==> config.mk <==
export PLATFORM = asap7
export DESIGN_NAME = redmule_mesh_sync_ctrl
export DESIGN_NICKNAME = d
export VERILOG_FILES = /design/src/rtl/redmule_mesh_sync_ctrl.sv
export SDC_FILE = /design/constraint.sdc
export NUM_CORES = 1
export LEC_CHECK = 0
export ABC_AREA = 1
export BUFFER_PORTS_ARGS = -buffer_cell BUFx2_ASAP7_75t_R
export CORE_MARGIN = 2
export CORE_UTILIZATION = 45
export CORNER = BC
export CTS_CLUSTER_SIZE = 14
export DETAILED_ROUTE_END_ITERATION = 10
export PLACE_DENSITY = 0.69
export SYNTH_ARGS = -nofsm -noshare
export SYNTH_HDL_FRONTEND = slang
export SYNTH_SLANG_ARGS = --single-unit
==> constraint.sdc <==
# times in ps, capacitances in fF
create_clock -name clk_i -period 235 [get_ports clk_i]
set_input_delay 23.5 -clock clk_i [delete_from_list [all_inputs] [get_ports clk_i]]
set_output_delay 23.5 -clock clk_i [all_outputs]
set_load 3 [all_outputs]
==> src/rtl/redmule_mesh_sync_ctrl.sv <==
// redmule_mesh_sync_ctrl: boots masked mesh tiles with staggered fetch enables and synchronises them on all-asleep barriers
module redmule_mesh_sync_ctrl #(
  parameter int N_TILES        = 4,
  parameter int ENABLE_WAIT    = 2,
  parameter int STAGGER_CYCLES = 3,
  parameter int SETTLE_CYCLES  = 2,
  parameter int TIMEOUT_CYCLES = 1024,
  parameter int HARTID_BASE    = 0
) (
  input  logic                  clk_i,
  input  logic                  rst_ni,
  input  logic                  start_i,
  input  logic                  stop_i,
  input  logic [N_TILES-1:0]    tile_mask_i,
  input  logic [N_TILES-1:0]    core_sleep_i,
  output logic [N_TILES-1:0]    tile_enable_o,
  output logic [N_TILES-1:0]    fetch_enable_o,
  output logic [N_TILES*32-1:0] mhartid_o,
  output logic [N_TILES-1:0]    wu_wfe_o,
  output logic [15:0]           barrier_count_o,
  output logic                  busy_o,
  output logic                  timeout_o
);
  localparam int CW = $clog2(TIMEOUT_CYCLES + 1) > 8 ? $clog2(TIMEOUT_CYCLES + 1) : 8;
  localparam logic [CW-1:0] EW_L = CW'(ENABLE_WAIT - 1);
  localparam logic [CW-1:0] ST_L = CW'(STAGGER_CYCLES - 1);
  localparam logic [CW-1:0] SE_L = CW'(SETTLE_CYCLES - 1);
  localparam logic [CW-1:0] TO_L = CW'(TIMEOUT_CYCLES - 1);
  typedef enum logic [2:0] {IDLE, ENABLE, BOOT, RUN, WAKE} state_t;
  state_t state, state_n;
  logic [N_TILES-1:0] mask, mask_n, pending, pending_n, sticky, sticky_n;
  logic [N_TILES-1:0] tile_n, fetch_n, wu_n, src, rel;
  logic [CW-1:0] cnt, cnt_n;
  logic [15:0] bar_n;
  logic to_n, accept, asleep, awake, boot_step, halt;

  for (genvar i = 0; i < N_TILES; i++) begin : g_hart
    assign mhartid_o[i*32 +: 32] = 32'(HARTID_BASE + i);
  end

  assign accept    = state == IDLE && start_i && !stop_i && |tile_mask_i;
  assign halt      = state != IDLE && stop_i;
  assign asleep    = &(core_sleep_i | ~mask);
  assign awake     = &(sticky | ~core_sleep_i | ~mask);
  assign boot_step = STAGGER_CYCLES == 0 || cnt == ST_L;
  // Release the lowest pending tile, or every pending tile when there is no stagger
  assign src = state == IDLE ? tile_mask_i : pending;
  assign rel = STAGGER_CYCLES == 0 ? src : src & (~src + N_TILES'(1));

  always_ff @(posedge clk_i or negedge rst_ni) begin
    if (!rst_ni) begin
      state           <= IDLE;
      busy_o          <= 1'b0;
      mask            <= '0;
      pending         <= '0;
      sticky          <= '0;
      cnt             <= '0;
      tile_enable_o   <= '0;
      fetch_enable_o  <= '0;
      wu_wfe_o        <= '0;
      barrier_count_o <= '0;
      timeout_o       <= 1'b0;
    end else begin
      state           <= state_n;
      busy_o          <= state_n != IDLE;
      mask            <= mask_n;
      pending         <= pending_n;
      sticky          <= sticky_n;
      cnt             <= cnt_n;
      tile_enable_o   <= tile_n;
      fetch_enable_o  <= fetch_n;
      wu_wfe_o        <= wu_n;
      barrier_count_o <= bar_n;
      timeout_o       <= to_n;
    end
  end

  always_comb begin
    state_n = state;
    case (state)
      IDLE:    state_n = accept ? (ENABLE_WAIT == 0 ? BOOT : ENABLE) : IDLE;
      ENABLE:  state_n = cnt == EW_L ? BOOT : ENABLE;
      BOOT:    state_n = pending == '0 ? RUN : BOOT;
      RUN:     state_n = asleep && cnt == SE_L ? WAKE : RUN;
      WAKE:    state_n = awake ? RUN : WAKE;
      default: state_n = IDLE;
    endcase
    if (halt) state_n = IDLE;
  end

  always_comb begin
    mask_n    = mask;
    pending_n = pending;
    sticky_n  = sticky;
    cnt_n     = cnt;
    tile_n    = tile_enable_o;
    fetch_n   = fetch_enable_o;
    wu_n      = '0;
    bar_n     = barrier_count_o;
    to_n      = timeout_o;
    case (state)
      IDLE: if (accept) begin
        mask_n    = tile_mask_i;
        tile_n    = tile_mask_i;
        bar_n     = '0;
        to_n      = 1'b0;
        cnt_n     = '0;
        fetch_n   = ENABLE_WAIT == 0 ? rel : '0;
        pending_n = ENABLE_WAIT == 0 ? tile_mask_i & ~rel : tile_mask_i;
      end
      ENABLE: begin
        cnt_n = cnt == EW_L ? '0 : cnt + 1'b1;
        if (cnt == EW_L) begin
          fetch_n   = fetch_enable_o | rel;
          pending_n = pending & ~rel;
        end
      end
      BOOT: begin
        cnt_n = pending == '0 || boot_step ? '0 : cnt + 1'b1;
        if (boot_step) begin
          fetch_n   = fetch_enable_o | rel;
          pending_n = pending & ~rel;
        end
      end
      RUN: begin
        cnt_n = asleep ? cnt + 1'b1 : '0;
        if (asleep && cnt == SE_L) begin
          wu_n     = mask;
          bar_n    = barrier_count_o + 16'(barrier_count_o != 16'hFFFF);
          cnt_n    = '0;
          sticky_n = '0;
        end
      end
      WAKE: begin
        sticky_n = sticky | (~core_sleep_i & mask);
        cnt_n    = awake || cnt == TO_L ? '0 : cnt + 1'b1;
        // Retry only the tiles that have not been seen awake since the barrier
        if (!awake && cnt == TO_L) begin
          to_n = 1'b1;
          wu_n = mask & ~sticky_n;
        end
      end
      default: ;
    endcase
    if (halt) begin
      tile_n    = '0;
      fetch_n   = '0;
      wu_n      = '0;
      pending_n = '0;
      cnt_n     = '0;
    end
  end
endmodule

==> results.yml, run 1 <==
outcome:
  outcome: "complete, no violations"
job:
  cap_violations: 0
drt:
  firstDrtPassIters: 6
  viasPerCell: 5.67
  wl_per_cell_um: 1.84
  dr.first_iter.drc_count: 81
  vias: 4247
  drc: 0
  ant_nets: 0
  wirelength_um: 1380
yosys:
  ys.flop_type: "DFFASRHQNx1"
  ys.warnings.count: 1
  ys_ff_latch: 56
  syn_area_um2: 64.7
  synthDistinctLibCells: 41
  async_flop_share: 1.00
  synth_area_leaders: "DFFASRHQNx1 33%, BUFx2 15%, NAND2x1 6.1%, AOI21x1 5.9%, NOR2x1 4.7%"
  synth_largest_area_cell: "DFFASRHQNx1"
  syn_inst: 540
  ys_seq_area_frac: 0.328
  postSynthAreaPerCell_um2: 0.120
  synth_top_area_frac: 0.328
worst_setup_path:
  startpoint_type: "flip-flop"
  worstPathRequired_ps: 268
  reg2reg_depth: 12
  worstPathArrival_ps: 259
  critical_path_class: "flip-flop to flip-flop"
  path_cells: "NAND2x2, INVx3, NAND2x2, BUFx3, NAND2x1, NAND2x1, INVx1, NOR2x1, NAND2x1, AOI21x1, NAND2x1, NAND2x1"
  crit_top_cell: "NAND2x1"
  reg2reg_from: "state[1]"
  reg2reg_to: "fetch_enable_o[3]"
  slowest_delay_ps: 57
  end_kind: "flip-flop"
  r2r_setup_slack_ps: 9
  crit_fanout: 7
  cpMaxStageDelayCell: "DFFASRHQNx1"
sta:
  slew_headroom: 0.603
  fin_hold_ws_ps: 3.22
  drv_slew: 0
  max_freq_ghz: 4.42
  final_hold_viol_count: 0
  setup_viol_count_final: 0
  fin_crit_ps: 226
  rsz0062_at_grt: "no"
  worstMarginPinSlew_ps: 127
  period_share: 0.962
  fin_setup_tns_ps: 0
  finalClockSkew_ps: 2.71
pwr:
  powerDensity_nw_per_um2: 21900
  ir_drop_mv: 6.47
  cellLeakagePower_nw: 34.0
floorplan:
  dieArea_um2: 256
  die_h_um: 16.0
  start_util: 0.467
  die_x_um: 16.0
  ios: 170
  rows: 43
  core_um2: 139
cts:
  cts.clk_slew.worst_paths_ps: 22
  cts_sinks: 56
  cts-resized-gates: 0
  cts_tree: "built"
  clockBufferDepth: 2
  htreeDepth: 2
  clk_latency_ps: 46
  numCtsBuffers: 5
  clockRootBuffer: "BUFx4"
layout:
  drive_above_1_share: 0.238
  final_cell_mix: "124 x TIELOx1, 67 x INVx1, 60 x TIEHIx1, 56 x DFFASRHQNx1, 47 x BUFx2"
  fin_nets: 674
  final_common_cell: "TIELOx1"
  antenna_cells: 0
  synthToLayoutAreaGrowth_pct: 10.4
worst_hold_path:
  worstHoldPathType: "primary input to flip-flop"
  min_to: "pending[2]"
  whs_path_depth: 4
  hold_start: "stop_i"
global_routing:
  grt_start_max_net_pins: 38
  grtUsageTotal: 0.0642
  grt_pass1_vias: 4063
  grt_pass1_wl_um: 2150
  grt_overflow_total: 0
place:
  dp_hpwl_um: 1170
  routabilityCongestion: 0.558
  port_buffers: 41
cell families after synthesis:
group,synth area share
buffers and inverters,0.218
other,0.00135
flip-flops,0.328
XOR/XNOR,0.0126
AO/OA/AOI/OAI,0.176
AND/OR/NAND/NOR,0.264
worst max-delay path, delay by kind of cell (launching register included):
family / cells / cell delay, ps
DFF: 1 / 57
buffers and inverters: 3 / 43
AOI/OAI and AO/OA: 1 / 11
and+or+nand+nor: 8 / 98
routing by layer:
layer,wire length [um],vias up,track usage
M5,105,0,0.0280
M2,474,2236,0.123
M6,0,0,0
M7,0,-,0
M4,113,114,0.0272
M3,684,288,0.135
M1,-,1609,-
metrics by stage:
step	total power [W]	std cells	setup WS (ps)	util	area, um2
after detailed placement	0.00136	734	9.58	0.505	69.9
after global routing	0.00163	749	1.12	0.516	71.4
final	0.00156	749	8.89	0.516	71.4
after global placement	0.00135	734	13.5	0.505	69.9
after floorplan	0.00126	722	23.5	-	72.7
after CTS	0.00156	747	5.72	0.514	71.2
where the power goes:
| group | internal [W] | switching [W] |
|---|---|---|
| Combinational | 0.000319 | 0.000602 |
| Sequential | 0.000367 | 0.0000715 |
| Clock | 0.0000879 | 0.000116 |
state kept, by name, indices dropped and copies added (netlist names), 3 cells and up:
name / count
sticky: 4
state: 3
barrier_count_o: 16
tile_enable_o: 4
wu_wfe_o: 4
pending: 4
fetch_enable_o: 4
mask: 4
cnt: 11
cell type report:
class                   count  area [um2]
clock inverters             1      0.0729
inverters                  86        4.21
multi-input cells         263        29.3
clock buffers               7       0.816
flip-flops and latches     56        21.2
fillers                   780        67.1
well taps                  86        2.51
repair buffers             66        5.28
tie cells                 184        8.05
synthesized netlist by cell type (3+ instances only):
library cell	number
AND2x2	15
AND3x1	11
AND3x4	4
AND4x1	3
AO21x1	22
AOI211x1	5
AOI21x1	33
BUFx2	129
DFFASRHQNx1	56
INVx1	67
INVx2	10
INVx3	6
INVx4	3
NAND2x1	45
NAND2x2	15
NAND3x1	5
NOR2x1	35
NOR2x2	14
NOR3x1	3
OA21x2	6
OAI21x1	24
OAI22x1	4
XOR2x2	3
how the worst max path moves through the flow:
stage / depth (start not counted) / from / to
6_report: 12 / state[1] / fetch_enable_o[3]
5_1_grt: 12 / state[1] / fetch_enable_o[3]
4_1_cts: 8 / state[1] / barrier_count_o[3]
3_5_place_dp: 8 / state[1] / barrier_count_o[3]
3_3_place_gp: 8 / state[1] / barrier_count_o[3]
2_1_floorplan: 8 / state[2] / barrier_count_o[10]
timing repair:
action,4_1_cts,5_1_grt
endpoints found under the setup margin,0,1
hold buffers,5,0
hold endpoints to repair,16,0
setup buffers,0,2
Power figures use the tool's default switching activity.
==> run 2: changes to the inputs <==
--- a/config.mk
+++ b/config.mk
@@ -12,6 +12,7 @@
 export CORNER = BC
 export CTS_CLUSTER_SIZE = 14
 export DETAILED_ROUTE_END_ITERATION = 10
+export HOLD_SLACK_MARGIN = 15.0
 export PLACE_DENSITY = 0.69
 export SYNTH_ARGS = -nofsm -noshare
 export SYNTH_HDL_FRONTEND = slang
==> run 2 against run 1 <==
Net effect: clock skew barely moved; flip-flop and latch count unchanged; clock-buffer cell count did not move; sequential share of layout area decreased by 0.60 points; clock power about the same; die area is the same; largest cell class unchanged.
==> results.yml, run 2 (same netlist as run 1, synthesis figures left out) <==
drt:
  dr.first_iter.drc_count: 71
  wl_per_cell_um: 1.83
  viasPerCell: 5.71
  wirelength_um: 1410
  vias: 4387
  wl_m3_um: 713
  ant_nets: 0
  firstDrtPassIters: 3
  wl_m4_um: 117
  m2_length_um: 479
  drc: 0
sta:
  slew_headroom: 0.618
  period_share: 0.952
  final_hold_viol_count: 0
  finalClockSkew_ps: 2.71
  rsz0062_at_grt: "no"
  fin_setup_tns_ps: 0
  worstMarginPinSlew_ps: 122
  fin_crit_ps: 224
  drv_slew: 0
  fin_hold_ws_ps: 16.7
  setup_viol_count_final: 0
  max_freq_ghz: 4.47
place:
  routabilityCongestion: 0.558
  port_buffers: 41
  dp_hpwl_um: 1170
floorplan:
  dieArea_um2: 256
  ios: 170
  core_um2: 139
  rows: 43
  start_util: 0.467
  die_h_um: 16.0
  die_x_um: 16.0
pwr:
  powerDensity_nw_per_um2: 21800
  cellLeakagePower_nw: 35.2
  ir_drop_mv: 6.50
worst_setup_path:
  reg2reg_from: "state[1]"
  reg2reg_to: "pending[2]"
  r2r_setup_slack_ps: 11
  worstPathRequired_ps: 269
  startpoint_type: "flip-flop"
  worstPathArrival_ps: 257
  reg2reg_depth: 12
  critical_path_class: "flip-flop to flip-flop"
  cp-endpoint: "pending[2]"
  end_kind: "flip-flop"
  crit_start: "state[1]"
  crit_fanout: 5
worst_hold_path:
  worstHoldPathType: "primary input to flip-flop"
layout:
  largest-register: "barrier_count_o"
  antenna_cells: 0
  area.sequential_um2: 21.2
  multi_input_area_um2: 29.3
  largest_reg_flops: 16
  final_cell_mix: "124 x TIELOx1, 67 x INVx1, 61 x BUFx2, 60 x TIEHIx1, 56 x DFFASRHQNx1"
  reg.largest.list: "barrier_count_o x16, cnt x11"
  drive_above_1_share: 0.260
  final_common_cell: "TIELOx1"
  synthToLayoutAreaGrowth_pct: 12.7
  fin_nets: 693
  fillerInstances: 783
global_routing:
  grt_pass1_wl_um: 2180
  grt_overflow_total: 0
  grt_pass1_vias: 4115
  grtUsageTotal: 0.0653
  grt_start_max_net_pins: 37
outcome:
  outcome: "complete, no violations"
cts:
  clockBufferDepth: 2
  clockRootBuffer: "BUFx4"
  cts.clk_slew.worst_paths_ps: 22
  htreeDepth: 2
  cts_tree: "built"
  numCtsBuffers: 5
  clk_latency_ps: 46
  cts_sinks: 56
job:
  cap_violations: 0
[run 2: cell types whose count changed in the layout (fill, tap and decap cells not counted)]
cell	previous run	this run
INVx4	3	4
BUFx2	47	61
INVx3	7	6
BUFx3	17	22
[run 2: worst min-delay path by stage]
stage                     cells after the start             endpoint  slack (ps)         startpoint
after detailed placement                      1    fetch_enable_o[1]          40  fetch_enable_o[1]
final                                         5  barrier_count_o[15]          17            start_i
after global routing                          5  barrier_count_o[15]          16            start_i
after global placement                        1    fetch_enable_o[1]          39  fetch_enable_o[1]
after floorplan                               0   barrier_count_o[0]           7             rst_ni
after CTS                                     5  barrier_count_o[15]          15            start_i
[run 2: timing repair]
item,in CTS,in global routing
resized for setup,0,1
hold buffers,19,0
endpoints found under the hold margin,54,0
endpoints found under the setup margin,0,2
setup buffers,0,7
[run 2: cell type report]
cell class                      count  area share
Multi-Input combinational cell    263       0.401
Tap cell                           86      0.0344
Timing Repair Buffer               85      0.0924
Inverter                           86      0.0580
Clock buffer                        7      0.0112
Clock inverter                      1     0.00100
Sequential cell                    56       0.291
Tie cell                          184       0.110
[run 2: report_power, final]
part,total [W],internal [W],switching [W]
clock,0.000205,0.0000880,0.000117
sequential,0.000438,0.000367,0.0000705
combinational,0.000948,0.000338,0.000611
total,0.00159,0.000793,0.000798
[run 2: metal layers]
metal | part of all wire | vias up | global-route usage
M3 | 0.51 | 296 | 0.139
M5 | 0.070 | 0 | 0.0258
M7 | 0 | - | 0
M6 | 0 | 0 | 0
M4 | 0.083 | 111 | 0.0269
M2 | 0.34 | 2333 | 0.125
M1 | - | 1647 | -
[run 2: per-stage QoR]
stage | area (um2) | setup slack (ps) | util | power, W | instances
after floorplan | 72.7 | 23.5 | - | 0.00126 | 722
after global placement | 69.9 | 13.5 | 0.505 | 0.00135 | 734
after detailed placement | 69.9 | 9.58 | 0.505 | 0.00136 | 734
after CTS | 72.2 | 2.87 | 0.521 | 0.00157 | 761
after global routing | 72.9 | 3.97 | 0.526 | 0.00165 | 768
final | 72.9 | 11.4 | 0.526 | 0.00159 | 768
[run 2: worst max-delay path, stage by stage, from the launching register on]
cell,delay (ps)
DFFASRHQNx1,57
NAND2x2,21
NOR2x2,15
NAND2x2,11
NOR2x2,15
INVx4,11
NAND2x2,8
NAND2x2,12
NOR2x2,15
INVx1,11
NAND2x1,8
AOI21x1,9
BUFx2,15
==> run 3: changes to the inputs <==
--- a/config.mk
+++ b/config.mk
@@ -13,7 +13,7 @@
 export CTS_CLUSTER_SIZE = 14
 export DETAILED_ROUTE_END_ITERATION = 10
 export HOLD_SLACK_MARGIN = 15.0
-export PLACE_DENSITY = 0.69
+export PLACE_DENSITY = 0.83
 export SYNTH_ARGS = -nofsm -noshare
 export SYNTH_HDL_FRONTEND = slang
 export SYNTH_SLANG_ARGS = --single-unit
==> run 3 against run 2 <==
Net effect: register-to-register slack about the same; utilization decreased by 1.0 points; highest routed layer unchanged; clock-buffer cell count shrank 1; hold slack better by 0.60 ps; setup slack worse by 0.67 ps; critical path depth down 4; die area is the same; final cell count fell by 2.0%; via count down 3.1%; global-route usage is 0.14 points lower; largest cell class unchanged; clock skew up 1.3 ps; sequential share of layout area rose by 0.59 points.
==> results.yml, run 3 (same netlist as run 1, synthesis figures left out) <==
worst_setup_path:
  startpoint_type: "flip-flop"
  cpMaxStageDelayCell: "DFFASRHQNx1"
  worstPathArrival_ps: 256
  crit_top_cell: "NAND2x2"
  crit_start: "state[2]"
  r2r_setup_slack_ps: 11
  slowest_delay_ps: 59
  reg2reg_from: "state[2]"
  crit_fanout: 10
  reg2reg_to: "cnt[1]"
  path_delay_family: "simple AND/OR/NAND/NOR gates"
  critical_path_class: "flip-flop to flip-flop"
  reg2reg_depth: 8
  worstPathRequired_ps: 267
  cp.buffers_inverters: 2
  path_cells: "BUFx3, AND3x4, NOR2x2, INVx2, NAND2x2, NAND2x2, OAI21x1, AOI21x1"
  end_kind: "flip-flop"
sta:
  setup_viol_count_final: 0
  fin_setup_tns_ps: 0
  period_share: 0.954
  drv_slew: 0
  worstMarginPinSlew_ps: 118
  fin_crit_ps: 224
  slew_headroom: 0.630
  rsz0062_at_grt: "no"
  max_freq_ghz: 4.46
  finalClockSkew_ps: 4.03
  final_hold_viol_count: 0
outcome:
  outcome: "complete, no violations"
layout:
  reg.largest.list: "barrier_count_o x16, cnt x11"
  multi_input_area_um2: 29.3
  largest-register: "barrier_count_o"
  fin_nets: 678
  fin_cells: 753
  synthToLayoutAreaGrowth_pct: 10.5
  final_common_cell: "TIELOx1"
  area.sequential_um2: 21.2
  drive_above_1_share: 0.243
  final_cell_mix: "124 x TIELOx1, 67 x INVx1, 61 x BUFx2, 60 x TIEHIx1, 56 x DFFASRHQNx1"
  fillerInstances: 752
  largest_reg_flops: 16
  antenna_cells: 0
global_routing:
  grt_overflow_total: 0
  grt_pass1_wl_um: 2150
  grt_start_max_net_pins: 35
  grt_pass1_vias: 3994
  grtUsageTotal: 0.0639
place:
  routabilityCongestion: 0.560
  dp.cells: 726
  port_buffers: 41
  dp_hpwl_um: 1150
drt:
  viasPerCell: 5.65
  dr.first_iter.drc_count: 94
  wl_per_cell_um: 1.81
  vias: 4251
  firstDrtPassIters: 3
  drc: 0
  wirelength_um: 1360
  ant_nets: 0
cts:
  cts_sinks: 56
  cts.clk_slew.worst_paths_ps: 24
  cts_setup_buffers: 0
  numCtsBuffers: 5
  htreeDepth: 2
  hold_buffers: 19
  clockBufferDepth: 2
  cts_tree: "built"
  clk_latency_ps: 47
  cts-resized-gates: 0
  clockRootBuffer: "BUFx4"
floorplan:
  ios: 170
  core_um2: 139
  start_util: 0.467
  dieArea_um2: 256
  die_x_um: 16.0
  die_h_um: 16.0
  rows: 43
pwr:
  powerDensity_nw_per_um2: 21300
  cellLeakagePower_nw: 33.5
  ir_drop_mv: 5.41
  power_w: 0.00152
worst_hold_path:
  whs_path_depth: 4
  worstHoldPathType: "primary input to flip-flop"
  hold_start: "tile_mask_i[2]"
  min_to: "tile_enable_o[2]"
job:
  cap_violations: 0
[run 3: cell types whose count changed in the layout (fill, tap and decap cells not counted)]
cell and change:
INVx5 +1, BUFx3 -15, BUFx12 -1
[run 3: report_power, final]
group | switching, W | internal [W] | leakage, nW | total (W)
Combinational | 0.000594 | 0.000301 | 27.0 | 0.000895
Sequential | 0.0000750 | 0.000367 | 5.89 | 0.000442
Clock | 0.000122 | 0.0000635 | 0.571 | 0.000186
[run 3: area by class of cell]
cell class	instances	share of cell area
clock buffer	6	0.00816
clock inverter	2	0.00265
inverter	86	0.0590
multi-input combinational	263	0.410
sequential	56	0.297
tap	86	0.0351
tie	184	0.113
timing repair buffer	70	0.0759
[run 3: per-stage QoR]
stage                     utilization  area, um2  setup WS (ps)  hold slack, ps
after detailed placement        0.500       69.3           14.5            39.9
after global placement          0.500       69.3           17.7            39.8
after floorplan                     -       72.7           23.5            6.60
after CTS                       0.516       71.5           11.1            15.7
after global routing            0.516       71.5           1.44            15.8
final                           0.516       71.5           10.7            17.3
[run 3: how the worst max path moves through the flow]
| stage | endpoint | slack, ps | cells past startpoint |
|---|---|---|---|
| 4_1_cts | cnt[10] | 11 | 9 |
| 3_5_place_dp | barrier_count_o[12] | 14 | 9 |
| 2_1_floorplan | barrier_count_o[10] | 24 | 8 |
| 3_3_place_gp | barrier_count_o[12] | 18 | 9 |
| 5_1_grt | pending[2] | 1 | 10 |
| 6_report | cnt[1] | 11 | 8 |
[run 3: worst min-delay path: cells and delay by family]
family / cells / cell delay (ps)
AOI/OAI and AO/OA: 1 / 13
buffers and inverters: 2 / 25
and+or+nand+nor: 1 / 17
[run 3: per-layer routing]
| metal | vias to the layer above | wire length (um) | GRT usage |
|---|---|---|---|
| M3 | 331 | 601 | 0.117 |
| M6 | 0 | 0 | 0 |
| M1 | 1618 | - | - |
| M4 | 84 | 202 | 0.0356 |
| M7 | - | 0 | 0 |
| M5 | 0 | 83 | 0.0258 |
| M2 | 2218 | 472 | 0.137 |
